==> config.mk <==
export PLATFORM = ihp-sg13g2
export DESIGN_NAME = branch_control
export DESIGN_NICKNAME = d
export VERILOG_FILES = /design/src/rtl/bip_pkg.sv /design/src/rtl/op_decoder_v2.sv /design/src/rtl/branch_control.sv
export SDC_FILE = /design/constraint.sdc
export NUM_CORES = 1
export LEC_CHECK = 0
export ABC_AREA = 1
export BUFFER_PORTS_ARGS = -buffer_cell sg13g2_buf_2
export CORE_UTILIZATION = 55
export DETAILED_ROUTE_END_ITERATION = 12
export PLACE_DENSITY = 0.83
export SLEW_MARGIN = 30
export SYNTH_ARGS = -nofsm -noshare
export SYNTH_HDL_FRONTEND = slang
export SYNTH_HIERARCHICAL = 1
export SYNTH_SLANG_ARGS = --single-unit
==> constraint.sdc <==
create_clock -name i_clk -period 2.9 [get_ports i_clk]
set_input_delay 0.58 -clock i_clk [delete_from_list [all_inputs] [get_ports i_clk]]
set_output_delay 0.58 -clock i_clk [all_outputs]
set_load 0.1 [all_outputs]
==> src/rtl/bip_pkg.sv <==
// Shared opcode, select and FSM encodings for the branch/sequencing controller.
package bip_pkg;

   localparam int NB_OPC_DEF = 5;

   localparam logic [NB_OPC_DEF-1:0] OP_HLT  = 5'b00000;
   localparam logic [NB_OPC_DEF-1:0] OP_STO  = 5'b00001;
   localparam logic [NB_OPC_DEF-1:0] OP_LD   = 5'b00010;
   localparam logic [NB_OPC_DEF-1:0] OP_LDI  = 5'b00011;
   localparam logic [NB_OPC_DEF-1:0] OP_ADD  = 5'b00100;
   localparam logic [NB_OPC_DEF-1:0] OP_ADDI = 5'b00101;
   localparam logic [NB_OPC_DEF-1:0] OP_SUB  = 5'b00110;
   localparam logic [NB_OPC_DEF-1:0] OP_SUBI = 5'b00111;
   localparam logic [NB_OPC_DEF-1:0] OP_BEQ  = 5'b01000;
   localparam logic [NB_OPC_DEF-1:0] OP_BNE  = 5'b01001;
   localparam logic [NB_OPC_DEF-1:0] OP_JMP  = 5'b01010;

   typedef enum logic [1:0] {
      SEL_A_RAM = 2'b00,
      SEL_A_IMM = 2'b01,
      SEL_A_ALU = 2'b10
   } sel_a_t;

   typedef enum logic [1:0] {
      ST_RUN   = 2'b00,
      ST_FLUSH = 2'b01,
      ST_HALT  = 2'b10
   } state_t;

endpackage

==> src/rtl/op_decoder_v2.sv <==
// Combinational opcode decode: datapath selects, gated strobes and branch/halt flags.
module op_decoder_v2
   import bip_pkg::*;
#(
   parameter int NB_OPCODE = 5
) (
   input  logic [NB_OPCODE-1:0] opcode,
   input  logic                 valid,
   input  logic                 enable,
   output logic [1:0]           sel_a,
   output logic                 sel_b,
   output logic                 operacion,
   output logic                 write_acc,
   output logic                 write_ram,
   output logic                 read_ram,
   output logic                 is_jmp,
   output logic                 is_beq,
   output logic                 is_bne,
   output logic                 is_hlt
);

   logic wa, wr, rr, fire;

   assign fire = valid & enable;

   always_comb begin
      sel_a     = SEL_A_RAM;
      sel_b     = 1'b0;
      operacion = 1'b0;
      wa        = 1'b0;
      wr        = 1'b0;
      rr        = 1'b0;
      is_jmp    = 1'b0;
      is_beq    = 1'b0;
      is_bne    = 1'b0;
      is_hlt    = 1'b0;
      case (opcode)
         NB_OPCODE'(OP_HLT):  is_hlt = 1'b1;
         NB_OPCODE'(OP_STO):  wr = 1'b1;
         NB_OPCODE'(OP_LD): begin
            rr = 1'b1;
            wa = 1'b1;
         end
         NB_OPCODE'(OP_LDI): begin
            sel_a = SEL_A_IMM;
            wa    = 1'b1;
         end
         NB_OPCODE'(OP_ADD), NB_OPCODE'(OP_SUB): begin
            rr        = 1'b1;
            sel_a     = SEL_A_ALU;
            operacion = (opcode == NB_OPCODE'(OP_SUB));
            wa        = 1'b1;
         end
         NB_OPCODE'(OP_ADDI), NB_OPCODE'(OP_SUBI): begin
            sel_a     = SEL_A_ALU;
            sel_b     = 1'b1;
            operacion = (opcode == NB_OPCODE'(OP_SUBI));
            wa        = 1'b1;
         end
         NB_OPCODE'(OP_BEQ):  is_beq = 1'b1;
         NB_OPCODE'(OP_BNE):  is_bne = 1'b1;
         NB_OPCODE'(OP_JMP):  is_jmp = 1'b1;
         default: ;
      endcase
   end

   // strobes only fire for a valid instruction while the core is executing
   assign write_acc = wa & fire;
   assign write_ram = wr & fire;
   assign read_ram  = rr & fire;

endmodule

==> src/rtl/branch_control.sv <==
// Program counter, run/flush/halt sequencing and retired-instruction counter.
//   state    | meaning
//   ST_RUN   | executing; valid instructions retire and advance the PC
//   ST_FLUSH | one dead cycle after a taken branch; nothing retires
//   ST_HALT  | HLT retired; everything frozen until reset
module branch_control
   import bip_pkg::*;
#(
   parameter int NB_INSTR  = 16,
   parameter int NB_OPCODE = 5,
   parameter int NB_ADDR   = 11,
   parameter int NB_CNT    = 32
) (
   input  logic                          i_clk,
   input  logic                          i_reset,
   input  logic                          i_valid,
   input  logic [NB_INSTR-1:0]           i_instruction,
   input  logic                          i_acc_zero,
   output logic [NB_INSTR-NB_OPCODE-1:0] o_operand,
   output logic [1:0]                    o_sel_a,
   output logic                          o_sel_b,
   output logic                          o_write_acc,
   output logic                          o_operacion,
   output logic                          o_write_ram,
   output logic                          o_read_ram,
   output logic [NB_ADDR-1:0]            o_addr,
   output logic                          o_halt,
   output logic [NB_CNT-1:0]             o_instr_count
);

   localparam int NB_OPND = NB_INSTR - NB_OPCODE;

   state_t               state, state_next;
   logic [NB_ADDR-1:0]   pc, pc_next;
   logic [NB_CNT-1:0]    cnt, cnt_next, cnt_inc;
   logic [NB_OPCODE-1:0] opcode;
   logic                 run_en, taken;
   logic                 is_jmp, is_beq, is_bne, is_hlt;

   assign opcode    = i_instruction[NB_INSTR-1 -: NB_OPCODE];
   assign o_operand = i_instruction[NB_OPND-1:0];
   assign run_en    = (state == ST_RUN) && !i_reset;

   op_decoder_v2 #(
      .NB_OPCODE (NB_OPCODE)
   ) u_dec (
      .opcode    (opcode),
      .valid     (i_valid),
      .enable    (run_en),
      .sel_a     (o_sel_a),
      .sel_b     (o_sel_b),
      .operacion (o_operacion),
      .write_acc (o_write_acc),
      .write_ram (o_write_ram),
      .read_ram  (o_read_ram),
      .is_jmp    (is_jmp),
      .is_beq    (is_beq),
      .is_bne    (is_bne),
      .is_hlt    (is_hlt)
   );

   assign taken   = is_jmp | (is_beq & i_acc_zero) | (is_bne & ~i_acc_zero);
   assign cnt_inc = (cnt == {NB_CNT{1'b1}}) ? cnt : cnt + NB_CNT'(1);

   always_comb begin
      state_next = state;
      pc_next    = pc;
      cnt_next   = cnt;
      case (state)
         ST_RUN: begin
            if (i_valid) begin
               cnt_next = cnt_inc;
               if (is_hlt) begin
                  state_next = ST_HALT;
               end else if (taken) begin
                  pc_next    = o_operand[NB_ADDR-1:0];
                  state_next = ST_FLUSH;
               end else begin
                  pc_next = pc + NB_ADDR'(1);
               end
            end
         end
         ST_FLUSH: state_next = ST_RUN;
         ST_HALT:  state_next = ST_HALT;
         default:  state_next = ST_RUN;
      endcase
   end

   always_ff @(posedge i_clk) begin
      if (i_reset) begin
         state <= ST_RUN;
         pc    <= '0;
         cnt   <= '0;
      end else begin
         state <= state_next;
         pc    <= pc_next;
         cnt   <= cnt_next;
      end
   end

   assign o_addr        = pc;
   assign o_halt        = (state == ST_HALT);
   assign o_instr_count = cnt;

endmodule

# [Word level (Yosys, flattened, before mapping)]
# Index checks and enable logic that the tools add are counted.
[word_totals] register_bits=45 in_bits=20 elab_cells=57
[classes] add_sub_neg=2 eq_ne=14 mux=15 bitwise_logic=11 n_reduce_logical=12
[op_table] op="32-bit by 1-bit adder with 32-bit output, second input constant" n=1
[op_table] op="32-bit equality test, second input constant" n=1
[op_table] op="5-bit by 3-bit equality test with 1-bit output, second input constant" n=4
[op_table] op="5-bit by 4-bit equality test with 1-bit output, second input constant" n=3
[op_table] op="11-bit by 1-bit adder with 11-bit output, second input constant" n=1
[op_table] op="11-bit two-way mux" n=1
[op_table] op="5-bit by 2-bit equality test with 1-bit output, second input constant" n=2
[op_table] op="1-bit two-way mux" n=8
[op_table] op="2-bit one-hot mux with 2 select lines" n=2
[op_table] op="1-bit AND" n=6
[op_table] op="2-bit two-way mux" n=3
[op_table] op="3-bit AND reduction" n=2
[op_table] op="6-bit OR reduction" n=1
[op_table] op="5-bit by 1-bit equality test with 1-bit output, second input constant" n=1
[op_table] op="5-bit zero test" n=1
[op_table] op="2-bit OR reduction" n=2
[op_table] op="4-bit OR reduction" n=1
[op_table] op="3-bit != test, second input constant" n=1
[op_table] op="1-bit NOT" n=3
[op_table] op="3-bit OR reduction" n=1
[op_table] op="2-bit equality test, second input constant" n=1
[op_table] op="2-bit zero test" n=1
[op_table] op="2-bit != test, second input constant" n=1
[op_table] op="1-bit OR" n=2
[op_table] op="other kinds (4)" n=4

# [Longest topological paths before layout]
# Gate-level depths: netlist (run 1).
[logic_depth] word_depth=9 ltp_mapped=17 depth_no_buf=16

# [Hierarchy]
# The synthesis (run 1) kept the hierarchy.
[modules_own_cells] mod="branch_control" instances=1 cells_per_inst=362 area_per_inst_um2=5011.3 seq_area_each_um2=2204.5
[modules_own_cells] mod="op_decoder_v2" instances=1 cells_per_inst=26 area_per_inst_um2=206.8 seq_area_each_um2=0.0

# [Least setup slack after synthesis (run 1)]
# Ideal clock, no wire load.
[synth_timing] path_type="input to output" start="in i_reset" end="out o_write_ram" arrival_ns=1.979 t_required_ns=2.320 path_slack_ns=0.341 path_stages=5 n_path_buf=2 path_cell_list="buf_1 buf_1 nor2_1 nand2_1 nor3_1"
[synth_via] elab_chain_len=4
[synth_rtl] element="start, declared" line="branch_control.sv:15" source="input logic i_reset,"
[synth_rtl] element="1-bit zero test" line="branch_control.sv:42" source="assign run_en = (state == ST_RUN) && !i_reset;"
[synth_rtl] element="1-bit logical AND" line="branch_control.sv:42"
[synth_rtl] element="net run_en" line="branch_control.sv:37" source="logic run_en, taken;"
[synth_rtl] element="1-bit AND" line="op_decoder_v2.sv:24" source="assign fire = valid & enable;"
[synth_rtl] element="1-bit AND" line="op_decoder_v2.sv:69" source="assign write_ram = wr & fire;"
[synth_rtl] element="end, declared" line="branch_control.sv:24" source="output logic o_write_ram,"
# The timed path passes the listed nets, and every way through them passes these cells.

# [Worst setup path in the final report (run 1)]
[layout_timing] start="reg cnt[1] (netlist: o_instr_count[1])" end="reg cnt[18] (netlist: o_instr_count[18])"
[layout_via] elab_chain_len=3
[layout_rtl] element="start, declared" line="branch_control.sv:35" source="logic [NB_CNT-1:0] cnt, cnt_next, cnt_inc;"
[layout_rtl] element="start signal, assigned" line="branch_control.sv:97" source="cnt <= cnt_next;"
[layout_rtl] element="branches (longest 3 deep; another with 32-bit by 1-bit adder with 32-bit output)"
# Several ways; the timed one is not identified.
# A chain may end at the register's enable or synchronous reset.

==> results of run 1 <==
==> worst register-to-register path: stages, from the launching register on <==
cell,delay (ns)
dfrbpq_1,0.22
nand2_2,0.08
nor3_2,0.13
nand4_1,0.27
nor3_2,0.17
nand4_1,0.18
nor3_2,0.13
nand3_1,0.15
nor3_2,0.11
nand3_1,0.18
nor3_2,0.16
nand3_1,0.12
buf_4,0.11
buf_1,0.11
buf_1,0.15
nand2_1,0.05
nand2_1,0.05
a21oi_1,0.08
==> synthesized netlist by cell type, drive strengths merged <==
library cell	instances	area (um^2)
a21o	3	38.1
nand3	31	281
o21ai	11	99.8
nand2b	6	54.4
nor2b	12	112
dlygate4sd1	1	14.5
a22oi	1	10.8
nor3	21	227
nand2	79	621
a21oi	36	365
buf	23	263
nor4	5	54.4
tiehi	1	7.26
inv	52	298
dfrbpq	45	2200
nor2	43	327
xnor2	6	87.1
and2	1	9.07
nand4	4	43.5
a221oi	5	72.6
xor2	2	29.0
==> metal layers <==
metal / up-vias / track usage / share of wire / wire, um
Metal4: 0 / 0.00323 / 0.038 / 398
Metal5: - / 0 / 0 / 0
Metal2: 1222 / 0.210 / 0.50 / 5340
Metal1: 1496 / - / - / -
Metal3: 64 / 0.136 / 0.46 / 4850
==> worst paths after layout <==
| path | startpoint | endpoint | slack [ns] | cells after the start |
|---|---|---|---|---|
| max reg2reg | o_instr_count[1] | o_instr_count[18] | 0.31 | 17 |
| min | state[0] | state[1] | 0.30 | 1 |
| min reg2reg | state[0] | state[1] | 0.30 | 1 |
| max | o_instr_count[1] | o_instr_count[18] | 0.31 | 17 |
==> cell families after synthesis <==
| group | Yosys count | synth area share |
|---|---|---|
| AND/OR/NAND/NOR | 202 | 0.331 |
| buffers and inverters | 76 | 0.110 |
| AO/OA/AOI/OAI | 56 | 0.112 |
| flip-flops | 45 | 0.422 |
| XOR/XNOR | 8 | 0.0223 |
| other | 1 | 0.00139 |
==> cell type report <==
type,count,area [um^2]
Fill cell,459,2870
Multi-Input combinational cell,266,2430
Sequential cell,45,2200
Timing Repair Buffer,101,889
Tie cell,45,327
Inverter,52,298
Clock buffer,9,131
Clock inverter,3,16.3
==> state kept, by name (all words and copies together), names as in the netlist <==
| name | cells |
|---|---|
| state | 2 |
| o_addr | 11 |
| o_instr_count | 32 |
==> power groups by stage <==
| stage | Clock, mW | Combinational (mW) | Sequential, mW |
|---|---|---|---|
| finish | 0.254 | 0.161 | 0.857 |
| global route | 0.285 | 0.172 | 0.857 |
| CTS | 0.261 | 0.160 | 0.857 |
| detailed placement | 0 | 0.160 | 0.869 |
| global placement | 0 | 0.158 | 0.868 |
| floorplan | 0 | 0.0875 | 0.905 |
==> placed cells by master, fill, tap and decap left out <==
cell / synthesis / layout
nand2_1: 66 / 66
a21oi_2: 7 / 7
dfrbpq_1: 45 / 45
nand3_1: 31 / 31
inv_2: 2 / 2
nor2b_2: 1 / 1
nor3_1: 16 / 16
xnor2_1: 6 / 6
o21ai_1: 11 / 11
inv_1: 48 / 51
buf_4: 2 / 10
nand2_2: 13 / 13
nand4_1: 4 / 4
inv_4: 2 / 2
xor2_1: 2 / 2
nand2b_1: 6 / 6
tiehi: 1 / 45
and2_1: 1 / 1
nor4_1: 5 / 5
a22oi_1: 1 / 1
a21oi_1: 29 / 29
nor2b_1: 11 / 11
buf_2: 0 / 82
buf_1: 16 / 18
nor3_2: 5 / 5
a221oi_1: 5 / 5
nor2_2: 4 / 4
nor2_1: 39 / 39
a21o_1: 3 / 3
==> stage by stage <==
stage	power (mW)	cell area, um^2	hold WS (ns)
finish	1.27	6300	0.296
global route	1.31	6300	0.314
CTS	1.28	6280	0.292
detailed placement	1.03	6130	0.271
global placement	1.03	6130	0.269
floorplan	0.993	5540	0.252
==> summary.txt, run 1 <==
Floorplanning
  • Width of the die: 132 um
  • Initial Util: 0.570
  • Die Y: 132 um
  • Io pins: 82
  • Die area: 17,500 um^2
  • Core ar.: 9160 um^2
  • Tap cells: 0
  • FP Rows: 25

Power and ir drop
  • Logic pwr share: 0.127
  • Static leakage power: 207 nW
  • Max rail drop VDD: 3.12 mV
  • Switching fraction of total power: 0.212
  • P_sw: 0.269 mW
  • Sequential share of power: 0.674
  • PwrDens: 202 nW/um^2
  • Clock share of power: 0.200
  • Int Power: 1.00 mW

Setup path
  • Crit-path slowest cell: nand4_1
  • Worst path cell trace: nand2_2 -> nor3_2 -> nand4_1 -> nor3_2 -> nand4_1 -> nor3_2 -> nand3_1 -> nor3_2 -> nand3_1 -> nor3_2 -> nand3_1 -> buf_4 -> buf_1 -> buf_1 -> nand2_1 -> nand2_1 -> a21oi_1
  • CP delay by family, top: simple AND/OR/NAND/NOR gates
  • WP buf/inv: 3
  • Critical path class: flip-flop to flip-flop
  • Critical Path End Type: flip-flop
  • CP arrival: 2.69 ns
  • CP required: 3.00 ns
  • Critical path peak fanout: 7
  • Most used cell, CP: nor3_2
  • Crit start category: flip-flop
  • Largest stage delay on the critical path: 0.27 ns

Yosys
  • Mapped cell area: 5220 um^2
  • Distinct cells, synth: 30
  • Seq/Total Area, Yosys: 0.422
  • #FFs+latches synth: 45
  • Synthesized area per cell: 13.4 um^2
  • Post-Syn Instances: 388
  • YS warnings: 4

Drt
  • Avg WL per Cell: 20.3 um
  • DRC: 0
  • Vias after detailed routing: 2,782
  • Drt first pass iters: 4
  • Post-Route WL: 10.6 mm
  • Initial drt markers: 283
  • Routed Antenna Nets: 0
  • Via density: 5.34

Global routing
  • Pin count of the biggest net entering global routing: 9
  • Initial antenna violation count: 0
  • First-pass GRT wire length: 16.9 mm
  • Total track usage: 0.0851
  • Overflow after GRT: 0
  • Vias in the first global route: 2,786

Final layout
  • Fin cells: 521
  • Fraction of layout cells with a size suffix above 1: 0.242
  • Final nets: 540
  • Final Util: 0.687
  • Inserted Diodes: 0
  • Layout area overhead: 20.7%

Min path
  • Hold Path Class: flip-flop to flip-flop

Clock tree
  • CTS Buffer Depth: 2
  • Total CTS buffers: 9
  • H-tree depth: 3
  • Clock sinks: 45
  • CTS tree: built
  • Setup bufs post-CTS: 0
  • Clock Latency Late Sink: 0.23 ns
  • Resized Gates After CTS: 0
  • CTS root buf: buf_4
  • Worst-path clk slew: 0.05 ns
  • Hold buffers post-CTS: 0

Timing
  • Worst-margin pin slew: 0.369 ns
  • Total negative slack: 0 ns
  • Final setup viols: 0
  • Setup slack after layout: 0.313 ns
  • Tmin final: 2.59 ns
  • Final hold viol count: 0
  • Max_slew headroom: 0.853
  • FMAX: 0.387 GHz
  • Slew Limit Fails: 0
  • Unrepaired setup endpoints after global routing: no
  • Final Skew: 0.00719 ns
  • Max-fanout violation count: 0
  • Crit share post-route: 0.892

Placement
  • Detailed Place HPWL: 8.72 mm
  • Dpl cells: 508
  • Pre-CTS setup slack: 0.221 ns
  • Placer Congestion: 0.484
  • I/O Buffers: 81

Run status
  • Status: finished clean

Job
  • Max-Cap Viols: 0
Power figures use the tool's default switching activity.
==> run 2, diff against run 1 <==
--- a/config.mk
+++ b/config.mk
@@ -6,10 +6,10 @@
 export NUM_CORES = 1
 export LEC_CHECK = 0
 export ABC_AREA = 1
-export BUFFER_PORTS_ARGS = -buffer_cell sg13g2_buf_2
 export CORE_UTILIZATION = 55
 export DETAILED_ROUTE_END_ITERATION = 12
-export PLACE_DENSITY = 0.83
+export DONT_BUFFER_PORTS = 1
+export PLACE_DENSITY_LB_ADDON = 0.3
 export SLEW_MARGIN = 30
 export SYNTH_ARGS = -nofsm -noshare
 export SYNTH_HDL_FRONTEND = slang
==> run 2 against run 1 <==
  * Sequential share of layout area rose by 3.0 points
  * Global-route usage fell by 0.42 points
  * Clock power barely moved
  * Worst setup slack improved by 0.036 ns
  * First-iteration DRC count fell by 33%
  * Register-to-register slack improved by 0.04 ns
  * Combinational power fell by 44%
  * Flip-flop and latch count did not move
  * Non-clock buffer count fell by 50
  * Cell area fell by 8.0%
  * Die area did not move
  * Critical endpoint is now o_instr_count[2]
==> summary.txt, run 2 (synthesized netlist as in run 1, its figures left out) <==
Timing
  • Max-fanout violation count: 0 (unchanged)
  • WHS: 0.293 ns (-0.00336 ns)
  • Total negative slack: 0 ns (unchanged)
  • Crit share post-route: 0.880 (-0.0125)
  • Max_slew headroom: 0.653 (-0.200)
  • Unrepaired setup endpoints after global routing: no
  • Final setup viols: 0 (unchanged)
  • Setup slack after layout: 0.349 ns (+0.0361 ns)
  • Final Skew: 0.00674 ns (-0.000443 ns)
  • Slew Limit Fails: 0 (unchanged)
  • Worst-margin pin slew: 0.870 ns (+0.501 ns)
  • Final hold viol count: 0 (unchanged)
  • Tmin final: 2.55 ns (-0.0361 ns)
  • FMAX: 0.392 GHz (+1.4%)

Setup path
  • Crit start category: flip-flop
  • Critical path peak fanout: 8 (+1)
  • Worst path cell trace: nand2_2 -> nor3_2 -> nand4_1 -> buf_4 -> nor3_2 -> nand4_1 -> nor3_2 -> nand3_1 -> nor3_2 -> nand3_1 -> nor3_2 -> nand3_1 -> buf_4 -> buf_2 -> buf_1 -> nand2_1 -> nand2_1 -> a21oi_1
  • Reg2reg path depth: 18 (+1)
  • RR Startpoint: o_instr_count[1]
  • Reg2Reg Setup Slack: 0.35 ns (+0.04 ns)
  • Crit-path slowest cell: dfrbpq_1
  • CP required: 2.99 ns (about the same)
  • Critical path class: flip-flop to flip-flop
  • CP arrival: 2.64 ns (-0.05 ns)
  • Most used cell, CP: nor3_2
  • Reg-to-Reg End: o_instr_count[2]
  • Critical Path End Type: flip-flop
  • Largest stage delay on the critical path: 0.20 ns (-0.07 ns)

Placement
  • I/O Buffers: 0 (-100%)
  • Detailed Place HPWL: 8.26 mm (-5.3%)
  • Placer Congestion: 0.497 (+2.7%)
  • Pre-CTS setup slack: 0.175 ns (-0.0459 ns)

Floorplanning
  • Initial Util: 0.570 (unchanged)
  • Tap cells: 0 (unchanged)
  • Core ar.: 9160 um^2 (unchanged)
  • FP Rows: 25 (unchanged)
  • Die Y: 132 um (unchanged)
  • Die area: 17,500 um^2 (unchanged)
  • Io pins: 82 (unchanged)
  • Width of the die: 132 um (unchanged)

Power and ir drop
  • Static leakage power: 224 nW (+8.1%)
  • PwrDens: 211 nW/um^2 (+4.2%)
  • Final total power: 1.22 mW (-4.1%)
  • Max rail drop VDD: 3.11 mV (-0.30%)

Min path
  • Hold Path Class: flip-flop to flip-flop
  • Hold Path Sink: state[1]
  • Worst hold path cell count: 1 (unchanged)
  • Hold Crit Start: state[0]

Final layout
  • Layout area overhead: 11.0%
  • Most common cell after layout, fill and taps aside: nand2_1
  • Fraction of layout cells with a size suffix above 1: 0.0977 (-0.144)
  • Reg area: 2200 um^2 (unchanged)
  • Most frequent cells in the layout: nand2_1 (66), inv_1 (51), buf_1 (48)
  • Inserted Diodes: 0 (unchanged)
  • Largest register FFs: 32 (unchanged)
  • Fill cell count: 513 (+12%)
  • Final nets: 490 (-9.3%)
  • Area of the multi-input gates: 2430 um^2 (unchanged)

Drt
  • Via density: 5.45 (+2.1%)
  • Drt first pass iters: 4 (unchanged)
  • Vias after detailed routing: 2,567 (-7.7%)
  • DRC: 0 (unchanged)
  • Initial drt markers: 191 (-33%)
  • Post-Route WL: 10.1 mm (-4.6%)
  • Avg WL per Cell: 21.5 um (+5.6%)
  • Routed Antenna Nets: 0 (unchanged)

Clock tree
  • Worst-path clk slew: 0.05 ns (about the same)
  • CTS Buffer Depth: 2 (unchanged)
  • H-tree depth: 3 (unchanged)
  • CTS root buf: buf_4
  • CTS tree: built
  • Resized Gates After CTS: 0 (unchanged)
  • Clock sinks: 45 (unchanged)
  • Total CTS buffers: 9 (unchanged)
  • Clock Latency Late Sink: 0.23 ns (about the same)

Global routing
  • Overflow after GRT: 0 (unchanged)
  • Initial antenna violation count: 0 (unchanged)
  • Total track usage: 0.0808 (-0.00423)
  • Vias in the first global route: 2,569 (-7.8%)
  • Pin count of the biggest net entering global routing: 21 (+12)
  • First-pass GRT wire length: 15.9 mm (-6.2%)

Job
  • Max-Cap Viols: 0 (unchanged)

Run status
  • Status: finished clean
## run 2: cell count changes in the layout (fill, tap and decap cells not counted)
| cell | previous run | this run |
|---|---|---|
| buf_2 | 82 | 1 |
| buf_1 | 18 | 48 |
| buf_4 | 10 | 11 |
## run 2: what timing repair did
item / 4_1_cts / 5_1_grt
setup endpoints to repair: 0 / 17
setup buffers: 0 / 4
hold buffers: 0 / 0
## run 2: how the worst max path moves through the flow
stage,startpoint,endpoint,depth (start not counted)
after floorplan,i_reset,o_write_ram,5
after global placement,o_instr_count[1],o_instr_count[9],16
after detailed placement,o_instr_count[1],o_instr_count[2],16
after CTS,o_instr_count[1],o_instr_count[2],16
after global routing,o_instr_count[1],o_instr_count[2],18
final,o_instr_count[1],o_instr_count[2],18
## run 2: where the power goes
part	internal [mW]	total, mW	switching (mW)
Clock	0.117	0.254	0.137
Combinational	0.0202	0.0906	0.0704
Sequential	0.851	0.875	0.0243
## run 2: routing by layer
metal	track usage	routed length [um]	up-vias
Metal1	-	-	1396
Metal2	0.211	5360	1103
Metal3	0.120	4320	68
Metal4	0.00484	430	0
Metal5	0	0	-
## run 2: metrics by stage
| stage | utilization | instance area (um^2) | instances |
|---|---|---|---|
| 2_1_floorplan | - | 5540 | 432 |
| 3_3_place_gp | 0.611 | 5600 | 455 |
| 3_5_place_dp | 0.611 | 5600 | 455 |
| 4_1_cts | 0.628 | 5750 | 467 |
| 5_1_grt | 0.632 | 5790 | 471 |
| 6_report | 0.632 | 5790 | 471 |
## run 2: final cells by class
cell class / count / area share
Inverter: 52 / 0.0514
Clock buffer: 9 / 0.0225
Multi-Input combinational cell: 266 / 0.420
Clock inverter: 3 / 0.00282
Tie cell: 45 / 0.0564
Timing Repair Buffer: 51 / 0.0667
Sequential cell: 45 / 0.381
## run 2: worst max-delay path, delay by kind of cell (launching register included)
family	cells	cell delay (ns)
simple gates	13	1.63
compound gates	1	0.09
flops	1	0.20
buf+inv	4	0.52
==> run 3, diff against run 2 <==
--- a/config.mk
+++ b/config.mk
@@ -6,7 +6,9 @@
 export NUM_CORES = 1
 export LEC_CHECK = 0
 export ABC_AREA = 1
-export CORE_UTILIZATION = 55
+export CELL_PAD_IN_SITES_DETAIL_PLACEMENT = 1
+export CELL_PAD_IN_SITES_GLOBAL_PLACEMENT = 2
+export CORE_UTILIZATION = 38
 export DETAILED_ROUTE_END_ITERATION = 12
 export DONT_BUFFER_PORTS = 1
 export PLACE_DENSITY_LB_ADDON = 0.3
==> run 3 against run 2 <==
  * Cell area is 0.53% lower
  * Combinational power barely moved
  * Clock-buffer cell count did not move
  * First-iteration DRC count shrank 41%
  * Worst hold slack lost 0.0019 ns
  * Register-to-register slack better by 0.04 ns
  * Maximum frequency increased by 1.8%
  * Clock skew is 0.0013 ns lower
  * Die area is 32% higher
  * Non-clock buffer count is 2 lower
  * Wire length grew 9.1%
  * Largest cell class unchanged
  * Largest power group unchanged
==> summary.txt, run 3 (synthesized netlist as in run 1, its figures left out) <==
Run status
  • Status: finished clean

Final layout
  • Most frequent cells in the layout: nand2_1 (66), inv_1 (51), buf_1 (49)
  • Fill cell count: 1,005 (+96%)
  • Inserted Diodes: 0 (unchanged)
  • Layout area overhead: 10.4%
  • Largest register FFs: 32 (unchanged)
  • Fin cells: 469 (-0.42%)
  • Final nets: 488 (-0.41%)
  • Fraction of layout cells with a size suffix above 1: 0.0917 (-0.00598)
  • Most common cell after layout, fill and taps aside: nand2_1

Drt
  • Post-Route WL: 11.0 mm (+9.1%)
  • DRC: 0 (unchanged)
  • Drt first pass iters: 4 (unchanged)
  • Initial drt markers: 113 (-41%)
  • Avg WL per Cell: 23.5 um (+9.6%)
  • Vias after detailed routing: 2,532 (-1.4%)
  • Routed Antenna Nets: 0 (unchanged)
  • Via density: 5.40 (-0.94%)

Min path
  • Hold Path Class: flip-flop to flip-flop

Timing
  • Tmin final: 2.51 ns (-0.0440 ns)
  • Slew Limit Fails: 0 (unchanged)
  • Unrepaired setup endpoints after global routing: no
  • Worst-margin pin slew: 0.851 ns (-0.0185 ns)
  • FMAX: 0.399 GHz (+1.8%)
  • Final Skew: 0.00548 ns (-0.00127 ns)
  • Max-fanout violation count: 0 (unchanged)
  • Final setup viols: 0 (unchanged)
  • Max_slew headroom: 0.661 (+0.00739)
  • Final hold viol count: 0 (unchanged)
  • Crit share post-route: 0.864 (-0.0152)
  • Total negative slack: 0 ns (unchanged)

Clock tree
  • H-tree depth: 3 (unchanged)
  • CTS Buffer Depth: 2 (unchanged)
  • Total CTS buffers: 9 (unchanged)
  • CTS root buf: buf_4
  • Clock sinks: 45 (unchanged)
  • Hold buffers post-CTS: 0 (unchanged)
  • CTS tree: built
  • Worst-path clk slew: 0.05 ns (about the same)
  • Clock Latency Late Sink: 0.23 ns (about the same)

Setup path
  • Critical Path End Type: flip-flop
  • Largest stage delay on the critical path: 0.19 ns (about the same)
  • Crit start category: flip-flop
  • Most used cell, CP: nor3_2
  • Worst path cell trace: nand2_2 -> nor3_2 -> nand4_1 -> buf_1 -> nor3_2 -> nand4_1 -> nor3_2 -> nand3_1 -> nor3_2 -> nand3_1 -> nor3_2 -> nand3_1 -> buf_1 -> buf_1 -> nand2_1 -> nand2_1 -> a21oi_1
  • Crit-path slowest cell: dfrbpq_1
  • CP required: 3.01 ns (+0.02 ns)
  • Critical path class: flip-flop to flip-flop
  • CP arrival: 2.61 ns (-0.03 ns)
  • Critical path peak fanout: 8 (unchanged)

Power and ir drop
  • Static leakage power: 432 nW (+93%)
  • Final total power: 1.23 mW (+0.93%)
  • Max rail drop VDD: 2.19 mV (-29%)
  • PwrDens: 214 nW/um^2 (+1.5%)

Global routing
  • Initial antenna violation count: 0 (unchanged)
  • Routing usage on Metal2: 0.173 (-0.0379)
  • Total track usage: 0.0656 (-0.0153)
  • Vias in the first global route: 2,604 (+1.4%)
  • First-pass GRT wire length: 17.3 mm (+8.9%)
  • Metal3 usage: 0.0986 (-0.0213)
  • Pin count of the biggest net entering global routing: 21 (unchanged)
  • Overflow after GRT: 0 (unchanged)
  • Metal4 usage: 0 (-0.00484)
  • Most Crowded Layer GR: Metal2

Floorplanning
  • Io pins: 82 (unchanged)
  • FP Rows: 30 (+20%)
  • Tap cells: 0 (unchanged)
  • Die Y: 152 um (+15%)
  • Core ar.: 13,200 um^2 (+44%)
  • Width of the die: 152 um (+15%)
  • Initial Util: 0.395 (-0.175)
  • Die area: 23,200 um^2 (+32%)

Placement
  • Placer Congestion: 0.490 (-1.3%)
  • Detailed Place HPWL: 8.95 mm (+8.4%)
  • Dpl cells: 456 (+0.22%)
  • I/O Buffers: 0 (unchanged)

Job
  • Max-Cap Viols: 0 (unchanged)
## run 3: cell count changes in the layout (fill, tap and decap cells not counted)
| cell | previous run | this run |
|---|---|---|
| buf_1 | 48 | 49 |
| buf_2 | 1 | 0 |
| buf_4 | 11 | 9 |
## run 3: layout make-up
type,instances,area [um^2],share of cell area
multi-input cells,266,2430,0.422
flip-flops and latches,45,2200,0.383
repair buffers,49,356,0.0617
tie cells,45,327,0.0567
inverters,52,298,0.0516
clock buffers,9,131,0.0227
clock inverters,3,16.3,0.00283
## run 3: repair_timing
item	CTS	global route
resized for setup	0	0
setup buffers	0	1
endpoints found under the setup margin	0	5
## run 3: through the flow
step | utilization | worst slack [ns] | area, um^2 | hold slack [ns]
2_1_floorplan | - | 0.341 | 5540 | 0.252
3_3_place_gp | 0.424 | 0.395 | 5610 | 0.271
3_5_place_dp | 0.424 | 0.269 | 5610 | 0.282
4_1_cts | 0.435 | 0.251 | 5760 | 0.294
5_1_grt | 0.436 | 0.0889 | 5760 | 0.312
6_report | 0.436 | 0.393 | 5760 | 0.291
## run 3: per-layer routing
layer,vias up,routed length (um)
Metal1,1391,-
Metal2,1127,6280
Metal3,14,4700
Metal4,0,53
Metal5,-,0
## run 3: final timing paths
kind / startpoint / to / slack, ns / depth (start not counted)
worst min-delay path: state[0] / state[1] / 0.29 / 1
worst max-delay path: o_instr_count[1] / o_instr_count[2] / 0.39 / 17
worst min register to register: state[0] / state[1] / 0.29 / 1
worst max register to register: o_instr_count[1] / o_instr_count[2] / 0.39 / 17
## run 3: report_power, final
part | switching (mW) | internal [mW]
Clock | 0.148 | 0.117
Sequential | 0.0244 | 0.850
Combinational | 0.0707 | 0.0201
## run 3: worst max-delay path, delay by kind of cell, from the launching register on
family / cells / cell delay (ns)
AOI/OAI and AO/OA: 1 / 0.08
DFF: 1 / 0.19
buffers and inverters: 3 / 0.50
and+or+nand+nor: 13 / 1.64
